==> src/rtl/dmem_lsu_if.sv <==
// Controller-to-memory bus for the data memory: single port, no byte enables,
// read data valid one cycle after a read.
interface dmem_if #(
  parameter int ADDR_WIDTH = 10,
  parameter int DATA_WIDTH = 64
);
  logic                  ena;
  logic                  web;
  logic [ADDR_WIDTH-1:0] addr;
  logic [DATA_WIDTH-1:0] din;
  logic [DATA_WIDTH-1:0] dout;

  modport master (output ena, web, addr, din, input dout);
  modport slave  (input ena, web, addr, din, output dout);
endinterface

==> src/rtl/dmem_lsu.sv <==
// RV64 load/store unit in front of a doubleword-wide data memory; sub-doubleword
// stores are done as read-modify-write. Define DMEM_LSU_MISALIGN_CHK_EN to trap misaligned accesses.
//   state    | meaning
//   IDLE     | waiting for a request, req_ready high
//   RD       | memory read issued
//   RDWAIT   | read data returned; extract load lane or merge store bytes
//   WR       | memory write issued
//   RESP     | one-cycle response pulse
module dmem_lsu #(
  parameter int ADDR_WIDTH = 10,
  parameter int DATA_WIDTH = 64
) (
  input  logic                  clk,
  input  logic                  rst,
  input  logic                  req_valid,
  output logic                  req_ready,
  input  logic                  req_we,
  input  logic [2:0]            req_funct3,
  input  logic [63:0]           req_addr,
  input  logic [DATA_WIDTH-1:0] req_wdata,
  output logic                  rsp_valid,
  output logic [DATA_WIDTH-1:0] rsp_rdata,
  output logic                  rsp_err,
  dmem_if.master                mem
);

  typedef enum logic [2:0] {S_IDLE, S_RD, S_RDWAIT, S_WR, S_RESP} state_t;

  state_t                  state_q, state_d;
  logic                    we_q, we_d;
  logic [2:0]              funct3_q, funct3_d;
  logic [2:0]              off_q, off_d;
  logic [DATA_WIDTH-1:0]   wdata_q, wdata_d;
  logic [DATA_WIDTH-1:0]   result_q, result_d;
  logic                    err_q, err_d;
  logic                    mem_web_q, mem_web_d;
  logic [ADDR_WIDTH-1:0]   mem_addr_q, mem_addr_d;
  logic [DATA_WIDTH-1:0]   mem_din_q, mem_din_d;

  logic                    accept;
  logic                    illegal;
  logic                    misalign;
  logic [2:0]              req_off;
  logic [5:0]              shamt;
  logic [DATA_WIDTH-1:0]   lane;
  logic [DATA_WIDTH-1:0]   lane_mask;
  logic [DATA_WIDTH-1:0]   load_ext;
  logic [DATA_WIDTH-1:0]   merged;
  logic                    unused_addr_bits;

  assign unused_addr_bits = ^req_addr[63:ADDR_WIDTH+3];

  function automatic logic [DATA_WIDTH-1:0] size_mask(input logic [1:0] sz);
    logic [DATA_WIDTH-1:0] m;
    case (sz)
      2'd0:    m = {{(DATA_WIDTH-8){1'b0}},  {8{1'b1}}};
      2'd1:    m = {{(DATA_WIDTH-16){1'b0}}, {16{1'b1}}};
      2'd2:    m = {{(DATA_WIDTH-32){1'b0}}, {32{1'b1}}};
      default: m = '1;
    endcase
    return m;
  endfunction

  assign illegal = (req_funct3 == 3'b111) || (req_we && req_funct3[2]);

`ifdef DMEM_LSU_MISALIGN_CHK_EN
  always_comb begin
    case (req_funct3[1:0])
      2'd1:    misalign = req_addr[0];
      2'd2:    misalign = |req_addr[1:0];
      2'd3:    misalign = |req_addr[2:0];
      default: misalign = 1'b0;
    endcase
  end
  assign req_off = req_addr[2:0];
`else
  // Without trapping, the offset is rounded down to the access size.
  assign misalign = 1'b0;
  assign req_off  = req_addr[2:0] & (3'b111 << req_funct3[1:0]);
`endif

  assign accept    = req_valid && req_ready;
  assign shamt     = {off_q, 3'b000};
  assign lane      = mem.dout >> shamt;
  assign lane_mask = size_mask(funct3_q[1:0]) << shamt;
  assign merged    = (mem.dout & ~lane_mask) | ((wdata_q << shamt) & lane_mask);

  always_comb begin
    case (funct3_q)
      3'b000:  load_ext = {{(DATA_WIDTH-8){lane[7]}},   lane[7:0]};
      3'b001:  load_ext = {{(DATA_WIDTH-16){lane[15]}}, lane[15:0]};
      3'b010:  load_ext = {{(DATA_WIDTH-32){lane[31]}}, lane[31:0]};
      3'b100:  load_ext = {{(DATA_WIDTH-8){1'b0}},      lane[7:0]};
      3'b101:  load_ext = {{(DATA_WIDTH-16){1'b0}},     lane[15:0]};
      3'b110:  load_ext = {{(DATA_WIDTH-32){1'b0}},     lane[31:0]};
      default: load_ext = lane;
    endcase
  end

  always_ff @(posedge clk) begin
    if (!rst) begin
      state_q    <= S_IDLE;
      we_q       <= 1'b0;
      funct3_q   <= 3'b000;
      off_q      <= 3'b000;
      wdata_q    <= '0;
      result_q   <= '0;
      err_q      <= 1'b0;
      mem_web_q  <= 1'b0;
      mem_addr_q <= '0;
      mem_din_q  <= '0;
    end else begin
      state_q    <= state_d;
      we_q       <= we_d;
      funct3_q   <= funct3_d;
      off_q      <= off_d;
      wdata_q    <= wdata_d;
      result_q   <= result_d;
      err_q      <= err_d;
      mem_web_q  <= mem_web_d;
      mem_addr_q <= mem_addr_d;
      mem_din_q  <= mem_din_d;
    end
  end

  // Memory-side registers only move on entry to RD/WR so they hold while idle.
  always_comb begin
    state_d    = state_q;
    we_d       = we_q;
    funct3_d   = funct3_q;
    off_d      = off_q;
    wdata_d    = wdata_q;
    result_d   = result_q;
    err_d      = err_q;
    mem_web_d  = mem_web_q;
    mem_addr_d = mem_addr_q;
    mem_din_d  = mem_din_q;
    case (state_q)
      S_IDLE: begin
        if (accept) begin
          we_d     = req_we;
          funct3_d = req_funct3;
          off_d    = req_off;
          wdata_d  = req_wdata;
          result_d = '0;
          err_d    = illegal || misalign;
          if (illegal || misalign) begin
            state_d = S_RESP;
          end else if (!req_we || (req_funct3[1:0] != 2'b11)) begin
            state_d    = S_RD;
            mem_web_d  = 1'b0;
            mem_addr_d = req_addr[ADDR_WIDTH+2:3];
          end else begin
            state_d    = S_WR;
            mem_web_d  = 1'b1;
            mem_addr_d = req_addr[ADDR_WIDTH+2:3];
            mem_din_d  = req_wdata;
          end
        end
      end
      S_RD:     state_d = S_RDWAIT;
      S_RDWAIT: begin
        if (!we_q) begin
          result_d = load_ext;
          state_d  = S_RESP;
        end else begin
          mem_web_d = 1'b1;
          mem_din_d = merged;
          state_d   = S_WR;
        end
      end
      S_WR:     state_d = S_RESP;
      S_RESP:   state_d = S_IDLE;
      default:  state_d = S_IDLE;
    endcase
  end

  // rst gates the strobes so nothing escapes during a reset cycle.
  always_comb begin
    req_ready = rst && (state_q == S_IDLE);
    rsp_valid = rst && (state_q == S_RESP);
    rsp_err   = rst && (state_q == S_RESP) && err_q;
    rsp_rdata = (rst && (state_q == S_RESP)) ? result_q : '0;
    mem.ena   = rst && ((state_q == S_RD) || (state_q == S_WR));
    mem.web   = mem_web_q;
    mem.addr  = mem_addr_q;
    mem.din   = mem_din_q;
  end

endmodule

==> src/flat_wrapper.sv <==
// flat-port wrapper written by rule: the top's interface ports become plain ports
module dmem_lsu_flat 
#(
  parameter int ADDR_WIDTH = 10,
  parameter int DATA_WIDTH = 64
)
  (clk, rst, req_valid, req_ready, req_we, req_funct3, req_addr, req_wdata, rsp_valid, rsp_rdata, rsp_err, mem_ena, mem_web, mem_addr, mem_din, mem_dout);
  dmem_if #(.ADDR_WIDTH(ADDR_WIDTH), .DATA_WIDTH(DATA_WIDTH)) mem_i ();
  input  logic clk;
  input  logic rst;
  input  logic req_valid;
  output logic req_ready;
  input  logic req_we;
  input  logic [2:0] req_funct3;
  input  logic [63:0] req_addr;
  input  logic [DATA_WIDTH-1:0] req_wdata;
  output logic rsp_valid;
  output logic [DATA_WIDTH-1:0] rsp_rdata;
  output logic rsp_err;
  output wire logic [$bits(mem_i.ena)-1:0] mem_ena;
  output wire logic [$bits(mem_i.web)-1:0] mem_web;
  output wire logic [$bits(mem_i.addr)-1:0] mem_addr;
  output wire logic [$bits(mem_i.din)-1:0] mem_din;
  input wire logic [$bits(mem_i.dout)-1:0] mem_dout;
  assign mem_ena = mem_i.ena;
  assign mem_web = mem_i.web;
  assign mem_addr = mem_i.addr;
  assign mem_din = mem_i.din;
  assign mem_i.dout = mem_dout;
  dmem_lsu #(.ADDR_WIDTH(ADDR_WIDTH), .DATA_WIDTH(DATA_WIDTH)) u_core (.clk(clk), .rst(rst), .req_valid(req_valid), .req_ready(req_ready), .req_we(req_we), .req_funct3(req_funct3), .req_addr(req_addr), .req_wdata(req_wdata), .rsp_valid(rsp_valid), .rsp_rdata(rsp_rdata), .rsp_err(rsp_err), .mem(mem_i));
endmodule
==> config.mk <==
export PLATFORM = ihp-sg13g2
export DESIGN_NAME = dmem_lsu_flat
export DESIGN_NICKNAME = d
export VERILOG_FILES = /design/src/rtl/dmem_lsu_if.sv /design/src/rtl/dmem_lsu.sv /design/src/flat_wrapper.sv
export SDC_FILE = /design/constraint.sdc
export NUM_CORES = 1
export LEC_CHECK = 0
export BUFFER_PORTS_ARGS = -buffer_cell sg13g2_buf_2
export CAP_MARGIN = 20
export CORE_ASPECT_RATIO = 0.6
export CORE_MARGIN = 30
export CORE_UTILIZATION = 55
export DETAILED_ROUTE_END_ITERATION = 8
export PLACE_DENSITY = 0.8
export SLEW_MARGIN = 5
export SYNTH_ARGS = -nofsm -noshare
export SYNTH_HDL_FRONTEND = slang
export SYNTH_SLANG_ARGS = --single-unit
==> constraint.sdc <==
create_clock -name clk -period 1.8 [get_ports clk]
set_input_delay 0.18 -clock clk [delete_from_list [all_inputs] [get_ports clk]]
set_output_delay 0.18 -clock clk [all_outputs]
set_load 0.1 [all_outputs]
Word level (Yosys, flattened, before mapping) --
Cells that the tools add are included.
Cells by class: equal/unequal tests 18, $lt $le $gt $ge 0, $mul 0, div/mod/pow operators 0, reduce and logical (&&, ||, !) cells 19, shift-type cells 4, bitwise operators 6, add/sub/neg operators 0, multiplexer cells 21
Operator list (count):
- $mux W64 | 7
- $pmux W64 S6 | 1
- $pmux W64 S2 | 2
- $pmux W64 S3 | 1
- $and A64 B64 Y64 | 2
- $shl A64 B6 Y64 | 2
- $not A64 Y64 | 1
- $or A64 B64 Y64 | 1
- $shr A64 B6 Y64 | 1
- $eq A3 B3 Y1 const B | 5
- $pmux W3 S4 | 1
- $eq A3 B2 Y1 const B | 3
- $mux W3 | 3
- $ne A2 B2 Y1 const B | 4
- $eq A3 B1 Y1 const B | 2
- $logic_and A1 B1 Y1 | 6
- $logic_not A3 Y1 | 2
- $reduce_and A3 Y1 | 2
- $reduce_and A5 Y1 | 1
- $mux W1 | 4
- $ne A2 B1 Y1 const B | 2
- $reduce_and A4 Y1 | 1
- $and A3 B3 Y3 | 1
- $logic_or A1 B1 Y1 | 3
- 10 further kinds | 10
Storage, ports and cells: memories kept 0, logic and storage cells 78, memory bits (writable) 0, register bits 214, output and inout bits 143, bits in latches 0, ROM bits 0

Logic depth before layout (Yosys ltp) --
Gate-level depths: netlist (run 1).
depth after elaboration 8, depth in mapped cells 11

Worst setup path after synthesis (run 1) --
Ideal clock, no wire load.
path kind input -> output, start in rst, end out mem_ena, required time 1.620 ns, cell stages on the path 6, path slack 0.018 ns, data arrival time 1.602 ns, cells stage by stage buf_8 -> inv_1 -> buf_2 -> buf_1 -> buf_1 -> nor3_1
Between the ends: word-level cells in the longest chain between the ends 1
RTL lines:
- start: declaration | RTL line flat_wrapper.sv:10 | input logic rst;
- $logic_and A1 B1 Y1 | RTL line dmem_lsu.sv:184 | mem.ena = rst && ((state_q == S_RD) || (state_q == S_WR));
- end: declaration | RTL line flat_wrapper.sv:20 | output wire logic [$bits(mem_i.ena)-1:0] mem_ena;
No other way between the ends.

Worst setup path after layout (run 1) --
start reg u_core.off_q[0], end reg u_core.mem_din_q[33], in the netlist u_core.mem.din[33]
Between the ends: word-level cells in the longest chain between the ends 6, elaborated cells between the ends (all ways) 8
RTL lines:
- start: declaration | RTL line dmem_lsu.sv:32 | logic [2:0] off_q, off_d;
- start signal: assignment | RTL line dmem_lsu.sv:105 | off_q <= 3'b000;
- start signal: assignment | RTL line dmem_lsu.sv:116 | off_q <= off_d;
- $shl A64 B6 Y64 | RTL line dmem_lsu.sv:85 | assign lane_mask = size_mask(funct3_q[1:0]) << shamt;
- $not A64 Y64 | RTL line dmem_lsu.sv:86 | assign merged = (mem.dout & ~lane_mask) | ((wdata_q << shamt) & lane_mask);
- $and A64 B64 Y64 | RTL line dmem_lsu.sv:86
- $or A64 B64 Y64 * | RTL line dmem_lsu.sv:86
- $mux W64 * | RTL line dmem_lsu.sv:163 | if (!we_q) begin
- $pmux W64 S2 * | RTL line dmem_lsu.sv:138 | case (state_q)
- end signal: assignment | RTL line dmem_lsu.sv:122 | mem_din_q <= mem_din_d;
- end: declaration | RTL line dmem_lsu.sv:38 | logic [DATA_WIDTH-1:0] mem_din_q, mem_din_d;
Mark *: on every way between the ends. The rest lies on a longest branch, timed or not. The select of a mux whose other input is x is not followed. A chain may end at the register's enable or synchronous reset.

==> reports/metrics.yaml, run 1 <==
status: "completed"
initial_core_util_pct: 55.5
leakage_nw: 1160
path_common_cell: "buf_2"
finalHoldWorstSlack_ns: 0.107
fmax_ghz: 0.561
gr-max-usage-layer: "Metal2"
metal2_length_um: 38200
vdd_drop_max_mv: 5.89
worstPathArrival_ns: 1.91
ys_types: 34
num_io_pins: 342
dp_cells: 2306
layout-drive-gt1-share_pct: 17.4
routed_via_density: 6.76
gp_congestion: 0.624
drc: 0
setup_viol: 0
place_area_um2: 33300
netlist_area_um2: 26900
finalCriticalPeriod_ns: 1.78
worst_pin_slew_ns: 0.388
clock-sinks: 214
dominantRegCellSynth: "dfrbpq_1"
antenna_cells: 0
cts_inserted_buffers: 32
cp_max_fo: 8
drt_iter0_drc: 1450
fp.dieH_um: 231
path_cells: "buf_8, buf_1, buf_2, buf_4, buf_2, mux2_1, a22oi_1, nand2b_1, a221oi_1, nor2_1"
synthMuxAreaShare_pct: 12.9
crit_required_ns: 1.93
synth_xor_area_share_pct: 0
clk_pin_slew_worst_paths_ns: 0.03
port_buffers: 290
fin_skew_ns: 0.00825
grt_max_degree: 9
metal2_usage_pct: 30.3
drtAntennaViolNets: 0
end_kind: "flop"
clk_path_buf_depth: 3
grt_util_metal4_pct: 0.805
placementRows: 45
critical_path_buf_inv_count: 5
timing.final.ws_setup_ns: 0.0173
worst_path_largest_cell_delay_ns: 0.26
grt_util_metal3_pct: 22.7
synth_comb_area_leader: "compound AO/OA/AOI/OAI gates"
seq_area_frac_synth_pct: 39.0
htree_levels: 2
period_share_pct: 99.0
area_growth_pct: 29.6
nets: 2544
netlist_instances: 1737
wl_metal4_um: 6760
hold_violations: 0
grt_pass1_wl_um: 121000
vias: 15846
postCtsHoldBufs: 0
dieWidth_um: 346
synth-simple-area-share_pct: 15.8
ys_ff_latch: 214
cp_slowest_cell: "a221oi_1"
antenna_found_initial: 0
wl_metal3_um: 39100
max_cap_viol_count: 0
n_tap_cell: 0
grt_overflow: 0
grt_pass1_vias: 15097
crit_type: "flop to flop"
slew_headroom_pct: 84.5
wl_per_cell_um: 36.2
hold_class: "input pin to flop"
cts_tree: "built"
postLayoutCellArea_um2: 34900
core_um2: 48500
dpl_worst_slack_ns: 0.0614
final_cells: 2345
avgSynthCellArea_um2: 15.5
cts_root_buf: "buf_16"
die-area_um2: 79900
finalMaxSlewViolations: 0
grt_setup_unrepaired: "false"
wirelength_um: 85000
grt_usage_pct: 13.3
cpLargestDelayFamily: "buffers and inverters"
final.setup.tns_ns: 0
fanout_violations: 0
clk_latency_ns: 0.26
yosys_warnings: 1
power_density_nw_per_um2: 364
drt_pre_antenna_iters: 5
dpl.hpwl_um: 71500
start_kind: "flop"
synth_compound_area_share_pct: 20.2
-- synth_stat cells, types with 15 or more instances --
master / number / area (µm²)
dfrbpq_1: 214 / 10500
o21ai_1: 191 / 1730
a21oi_1: 172 / 1560
mux2_1: 133 / 2410
nand2_1: 131 / 951
inv_1: 96 / 523
and2_1: 93 / 844
nand3_1: 92 / 835
a22oi_1: 90 / 976
buf_1: 88 / 639
nor2_1: 82 / 595
a221oi_1: 61 / 885
buf_2: 56 / 508
buf_4: 40 / 581
nor3_1: 36 / 327
buf_8: 30 / 708
nor2b_1: 30 / 272
mux4_1: 27 / 1030
nand2b_1: 21 / 191
a21o_1: 15 / 191
-- tightest hold or removal path, cell delays in order --
cell and delay (ns):
buf_2 0.06, inv_1 0.03, o21ai_1 0.05
-- cell families (layout without fill, tap and decap cells) --
kind of cell / count (synthesis) / after routing
simple gates: 507 / 507
buf+inv: 319 / 714
compound gates: 535 / 535
mux: 161 / 161
other cells: 1 / 214
flops: 214 / 214
-- layout by cell type (no fill, tap or decap), types with 15 or more instances in the layout --
cell      count
a22oi_1      90
buf_1       226
nand3_1      92
dfrbpq_1    214
a21o_1       15
mux2_1      133
o21ai_1     191
mux4_1       27
nor2_1       81
nand2_1     131
and2_1       93
tiehi       214
buf_8        17
buf_16      101
a221oi_1     61
a21oi_1     171
nor2b_1      30
inv_1        96
buf_2       265
nand2b_1     21
nor3_1       36
-- metrics by stage --
stage / power, mW / utilization (%)
4_1_cts: 12.6 / 71.7
3_5_place_dp: 8.53 / 68.6
3_3_place_gp: 8.47 / 68.6
2_1_floorplan: 8.02 / -
5_1_grt: 13.0 / 71.9
6_report: 12.7 / 71.9
-- registers in the layout, summed over array words and instances, names as in the netlist --
register / cells
u_core.err_q: 1
u_core.funct3_q: 3
u_core.mem.addr: 10
u_core.mem.din: 64
u_core.mem.web: 1
u_core.off_q: 3
u_core.result_q: 64
u_core.state_q: 3
u_core.wdata_q: 64
u_core.we_q: 1
-- cell type report --
type | instances | area (µm²)
Clock inverter | 1 | 7.26
Timing Repair Buffer | 581 | 7600
Tie cell | 214 | 1550
Sequential cell | 214 | 10500
Multi-Input combinational cell | 1203 | 13200
Clock buffer | 33 | 1500
Inverter | 99 | 544
Fill cell | 2157 | 13600
-- what timing repair did --
action / in CTS / in global routing
resized for setup: 0 / 8
endpoints found under the setup margin: 0 / 30
setup buffers: 0 / 5
-- path summary, 6_finish.rpt --
| kind | cells after the start | start | to | slack (ns) |
|---|---|---|---|---|
| min reg2reg | 2 | u_core.mem.din[32] | u_core.mem.din[32] | 0.29 |
| max reg2reg | 10 | u_core.off_q[0] | u_core.mem.din[33] | 0.02 |
| max | 10 | u_core.off_q[0] | u_core.mem.din[33] | 0.02 |
| min | 3 | req_wdata[17] | u_core.wdata_q[17] | 0.11 |
-- power by group --
part	switching (mW)	internal, mW	total, mW
logic	1.09	0.636	1.73
clock network	1.45	2.67	4.12
registers	0.153	6.71	6.86
total	2.69	10.0	12.7
-- metal layers --
layer / up-vias / share of wire, %
Metal5: - / 1.1
Metal4: 69 / 8.0
Metal3: 1109 / 46
Metal2: 7368 / 45
Metal1: 7300 / -
(Power assumes the default switching activity.)
==> run 2: changes to the inputs <==
==> constraint.sdc (replaced) <==
create_clock -name clk -period 1.8 [get_ports clk]
set_input_delay 0.18 -clock clk [delete_from_list [all_inputs] [get_ports clk]]
set_output_delay 0.18 -clock clk [all_outputs]
set_load 0.02 [all_outputs]
==> run 2 against run 1 <==
Net effect: worst hold slack improved by 0.0035 ns; worst setup slack better by 0.026 ns; global-route usage fell by 0.31 points; highest routed layer unchanged; clock power hardly changed; wire length decreased by 2.5%; largest cell class unchanged; critical endpoint is now u_core.result_q[17]; cell count barely moved; design area is 6.9% lower.
==> reports/metrics.yaml, run 2 (synthesis results as in run 1) <==
fmax_ghz: 0.569
final_cell_mix: "324 x buf_2, 228 x buf_1, 214 x tiehi"
drt_iter0_drc: 1424
final_common_cell: "buf_2"
metal2_length_um: 37600
drt_pre_antenna_iters: 5
final.setup.tns_ns: 0
area_growth_pct: 20.6
setup_viol: 0
placementRows: 45
layout-drive-gt1-share_pct: 17.3
end_kind: "flop"
cp_max_fo: 8
power.total_mw: 12.6
clock-sinks: 214
finalCriticalPeriod_ns: 1.76
n_tap_cell: 0
cts_root_buf: "buf_16"
grt_usage_pct: 13.0
cts_inserted_buffers: 32
period_share_pct: 97.6
wl_metal4_um: 5520
num_io_pins: 342
worst_pin_slew_ns: 0.403
clk_pin_slew_worst_paths_ns: 0.03
status: "completed"
port_buffers: 290
place_area_um2: 30900
clk_latency_ns: 0.26
seqPwrFrac_pct: 54.6
dp_cells: 2308
hold_class: "input pin to flop"
vdd_drop_max_mv: 11.5
grt_overflow: 0
core_um2: 48500
fin_skew_ns: 0.00802
max_cap_viol_count: 0
power.switching_mw: 2.56
p_int_mw: 10.0
comb_power_share_pct: 12.7
dpl.hpwl_um: 70300
slew_headroom_pct: 83.9
leakage_nw: 1200
die-area_um2: 79900
crit_required_ns: 1.93
grt_pass1_vias: 14780
start_kind: "flop"
wirelength_um: 82900
dieWidth_um: 346
grt_max_degree: 9
routed_via_density: 6.52
crit_type: "flop to flop"
finalMaxSlewViolations: 0
antenna_found_initial: 0
grt_setup_unrepaired: "false"
antenna_cells: 0
postLayoutCellArea_um2: 32400
final_cells: 2346
wl_metal3_um: 38800
p_clk_share_pct: 32.8
grt_pass1_wl_um: 117000
switching_share_pct: 20.3
fp.dieH_um: 231
htree_levels: 2
wl_per_cell_um: 35.3
hold_violations: 0
power_density_nw_per_um2: 387
clk_path_buf_depth: 3
initial_core_util_pct: 55.5
gp_congestion: 0.608
fanout_violations: 0
vias: 15295
nets: 2545
cts_tree: "built"
worstPathArrival_ns: 1.88
drtAntennaViolNets: 0
drc: 0
run 2: cell types whose count changed in the layout (fill, tap and decap cells not counted), sizes merged:
cell | previous run | this run
buf | 614 | 615
run 2: final timing paths:
| check | depth (start not counted) | slack [ns] | startpoint | end |
|---|---|---|---|---|
| setup / recovery | 8 | 0.04 | u_core.off_q[0] | u_core.result_q[17] |
| hold reg to reg | 2 | 0.29 | u_core.mem.din[32] | u_core.mem.din[32] |
| setup reg to reg | 8 | 0.04 | u_core.off_q[0] | u_core.result_q[17] |
| hold / removal | 3 | 0.11 | req_wdata[25] | u_core.wdata_q[25] |
run 2: area by class of cell:
cell class | instances | area (µm²)
repair buffers | 582 | 5190
tie cells | 214 | 1550
flip-flops and latches | 214 | 10500
multi-input cells | 1203 | 13200
clock inverters | 1 | 7.26
clock buffers | 33 | 1500
fillers | 2420 | 16100
inverters | 99 | 544
run 2: stage by stage:
| step | hold WS [ns] | utilization (%) | setup WS [ns] |
|---|---|---|---|
| finish | 0.110 | 66.9 | 0.0431 |
| global route | 0.0779 | 66.9 | 0.00623 |
| CTS | 0.0695 | 66.8 | 0.0465 |
| detailed placement | 0.279 | 63.7 | 0.0558 |
| global placement | 0.277 | 63.7 | 0.115 |
| floorplan | 0.262 | - | 0.478 |
run 2: layer usage:
metal   GRT usage, %  up-vias  share of wire (%)
Metal5         0.344        -                1.2
Metal4         0.631       79                6.7
Metal3          22.4      915                 47
Metal2          29.1     6998                 45
Metal1             -     7303                  -
run 2: repair_timing:
action                                  4_1_cts  5_1_grt
setup buffers                                 0        4
hold buffers                                  0        0
endpoints found under the setup margin        0       28
gates resized for setup                       0        4
run 2: worst max-delay path: stages, from the launching register on:
cell      delay [ns]
dfrbpq_2        0.24
buf_8           0.11
buf_1           0.15
buf_1           0.12
buf_1           0.16
buf_1           0.20
o21ai_1         0.22
a221oi_1        0.29
a21oi_1         0.12
run 2: power groups by stage:
stage                     Sequential (mW)  Clock (mW)  Combinational [mW]
after detailed placement             6.90           0                1.52
after global placement               6.89           0                1.47
final                                6.86        4.12                1.59
after global routing                 6.86        4.29                1.69
after CTS                            6.85        4.11                1.53
after floorplan                      6.83           0                1.09
==> run 3: changes to the inputs <==
Clock period 1.8 ns to 1.82 ns, I/O delays scaled along.
==> run 3 against run 2 <==
Net effect: core utilization hardly changed; via count down 0.84%; combinational power barely moved; power is 1.0% lower; cell count shrank 0.38%; clock power is 1% lower; sequential cell count unchanged; clock skew barely moved; first-iteration DRC count is 0.21% lower; critical path depth down 1; register-to-register slack gained 0.03 ns; worst hold slack worse by 0.0011 ns.
==> reports/metrics.yaml, run 3 (synthesis results as in run 1) <==
final.setup.tns_ns: 0
cts_tree: "built"
cts_inserted_buffers: 32
antenna_found_initial: 0
final_cell_mix: "315 x buf_2, 227 x buf_1, 214 x tiehi"
hold_class: "input pin to flop"
grt_setup_unrepaired: "true"
clock-sinks: 214
slew_headroom_pct: 83.9
dpl_worst_slack_ns: 0.0775
worstPathArrival_ns: 1.87
grt_pass1_vias: 14776
drtAntennaViolNets: 0
setup_viol: 0
routed_via_density: 6.49
status: "completed"
period_share_pct: 96.1
hold_violations: 0
p_int_mw: 9.89
fillers: 2433
dieWidth_um: 346
wl_per_cell_um: 35.4
drt_pre_antenna_iters: 6
num_io_pins: 342
n_tap_cell: 0
fp.dieH_um: 231
antenna_cells: 0
utilization_pct: 66.9
wl_metal4_um: 5800
layout-drive-gt1-share_pct: 17.1
finalMaxSlewViolations: 0
vdd_drop_max_mv: 10.5
start_kind: "flop"
cts_root_buf: "buf_16"
initial_core_util_pct: 55.5
end_kind: "flop"
metal2_length_um: 37400
final_common_cell: "buf_2"
core_um2: 48500
area_growth_pct: 20.6
placementRows: 45
fanout_violations: 0
max_cap_viol_count: 0
grt_max_degree: 9
finalHoldWorstSlack_ns: 0.109
crit_required_ns: 1.94
grt_overflow: 0
grt_pass1_wl_um: 118000
dpl.hpwl_um: 70200
postLayoutCellArea_um2: 32400
port_buffers: 290
fmax_ghz: 0.571
fin_skew_ns: 0.00786
clk_latency_ns: 0.26
clk_path_buf_depth: 3
worst_pin_slew_ns: 0.404
grt_usage_pct: 13.0
vias: 15167
switching_share_pct: 20.5
nets: 2536
place_area_um2: 30900
p_clk_share_pct: 32.8
finalCriticalPeriod_ns: 1.75
wl_metal3_um: 38600
htree_levels: 2
seqPwrFrac_pct: 54.6
power_density_nw_per_um2: 383
die-area_um2: 79900
crit_type: "flop to flop"
timing.final.ws_setup_ns: 0.0701
leakage_nw: 1200
comb_power_share_pct: 12.6
cp_max_fo: 8
drc: 0
top_layer_used: "Metal5"
power.switching_mw: 2.55
drt_iter0_drc: 1421
clk_pin_slew_worst_paths_ns: 0.03
wirelength_um: 82800
gp_congestion: 0.601
[run 3: cell count changes in the layout (fill, tap and decap cells not counted)]
| cell | change |
|---|---|
| buf_2 | -9 |
| buf_8 | +8 |
| buf_4 | -7 |
| a21oi_1 | -1 |
| a21oi_2 | +1 |
| buf_1 | -1 |
[run 3: routing by layer]
| metal | vias to the layer above | track usage (%) |
|---|---|---|
| Metal2 | 6934 | 29.2 |
| Metal4 | 72 | 0.668 |
| Metal3 | 873 | 22.5 |
| Metal5 | - | 0.236 |
| Metal1 | 7288 | - |
[run 3: path summary, 6_finish.rpt]
check / start / slack, ns / endpoint / depth (start not counted)
hold / removal: req_wdata[47] / 0.11 / u_core.wdata_q[47] / 3
setup / recovery: u_core.off_q[2] / 0.07 / u_core.mem.din[57] / 7
hold reg to reg: u_core.wdata_q[61] / 0.29 / u_core.wdata_q[61] / 2
setup reg to reg: u_core.off_q[2] / 0.07 / u_core.mem.din[57] / 7
[run 3: per-stage QoR]
step / cells / total power, mW
4_1_cts: 2334 / 12.3
2_1_floorplan: 1950 / 7.82
3_3_place_gp: 2300 / 8.27
6_report: 2337 / 12.4
3_5_place_dp: 2300 / 8.32
5_1_grt: 2337 / 12.7
[run 3: cell type report]
class | instances | area, µm² | share of cell area, %
Tie cell | 214 | 1550 | 4.79
Multi-Input combinational cell | 1203 | 13200 | 40.6
Inverter | 99 | 544 | 1.68
Sequential cell | 214 | 10500 | 32.3
Clock buffer | 33 | 1500 | 4.61
Timing Repair Buffer | 573 | 5190 | 16.0
Clock inverter | 1 | 7.26 | 0.0224
[run 3: worst max-delay path: stages, from the launching register on]
cell,delay (ns)
dfrbpq_1,0.28
buf_1,0.19
inv_2,0.14
buf_2,0.16
buf_1,0.23
mux2_1,0.21
a221oi_1,0.28
a21oi_1,0.13
[run 3: power by group through the flow]
stage	Sequential [mW]	Clock (mW)	Combinational, mW
finish	6.79	4.08	1.57
global route	6.79	4.23	1.67
CTS	6.77	4.06	1.51
detailed placement	6.83	0	1.50
global placement	6.82	0	1.46
floorplan	6.75	0	1.07
[run 3: what timing repair did]
action                                  4_1_cts  5_1_grt
endpoints found under the setup margin        0        8
hold buffers                                  0        0
hold endpoints to repair                      0        0
setup buffers                                 0        3
gates resized for setup                       0        2
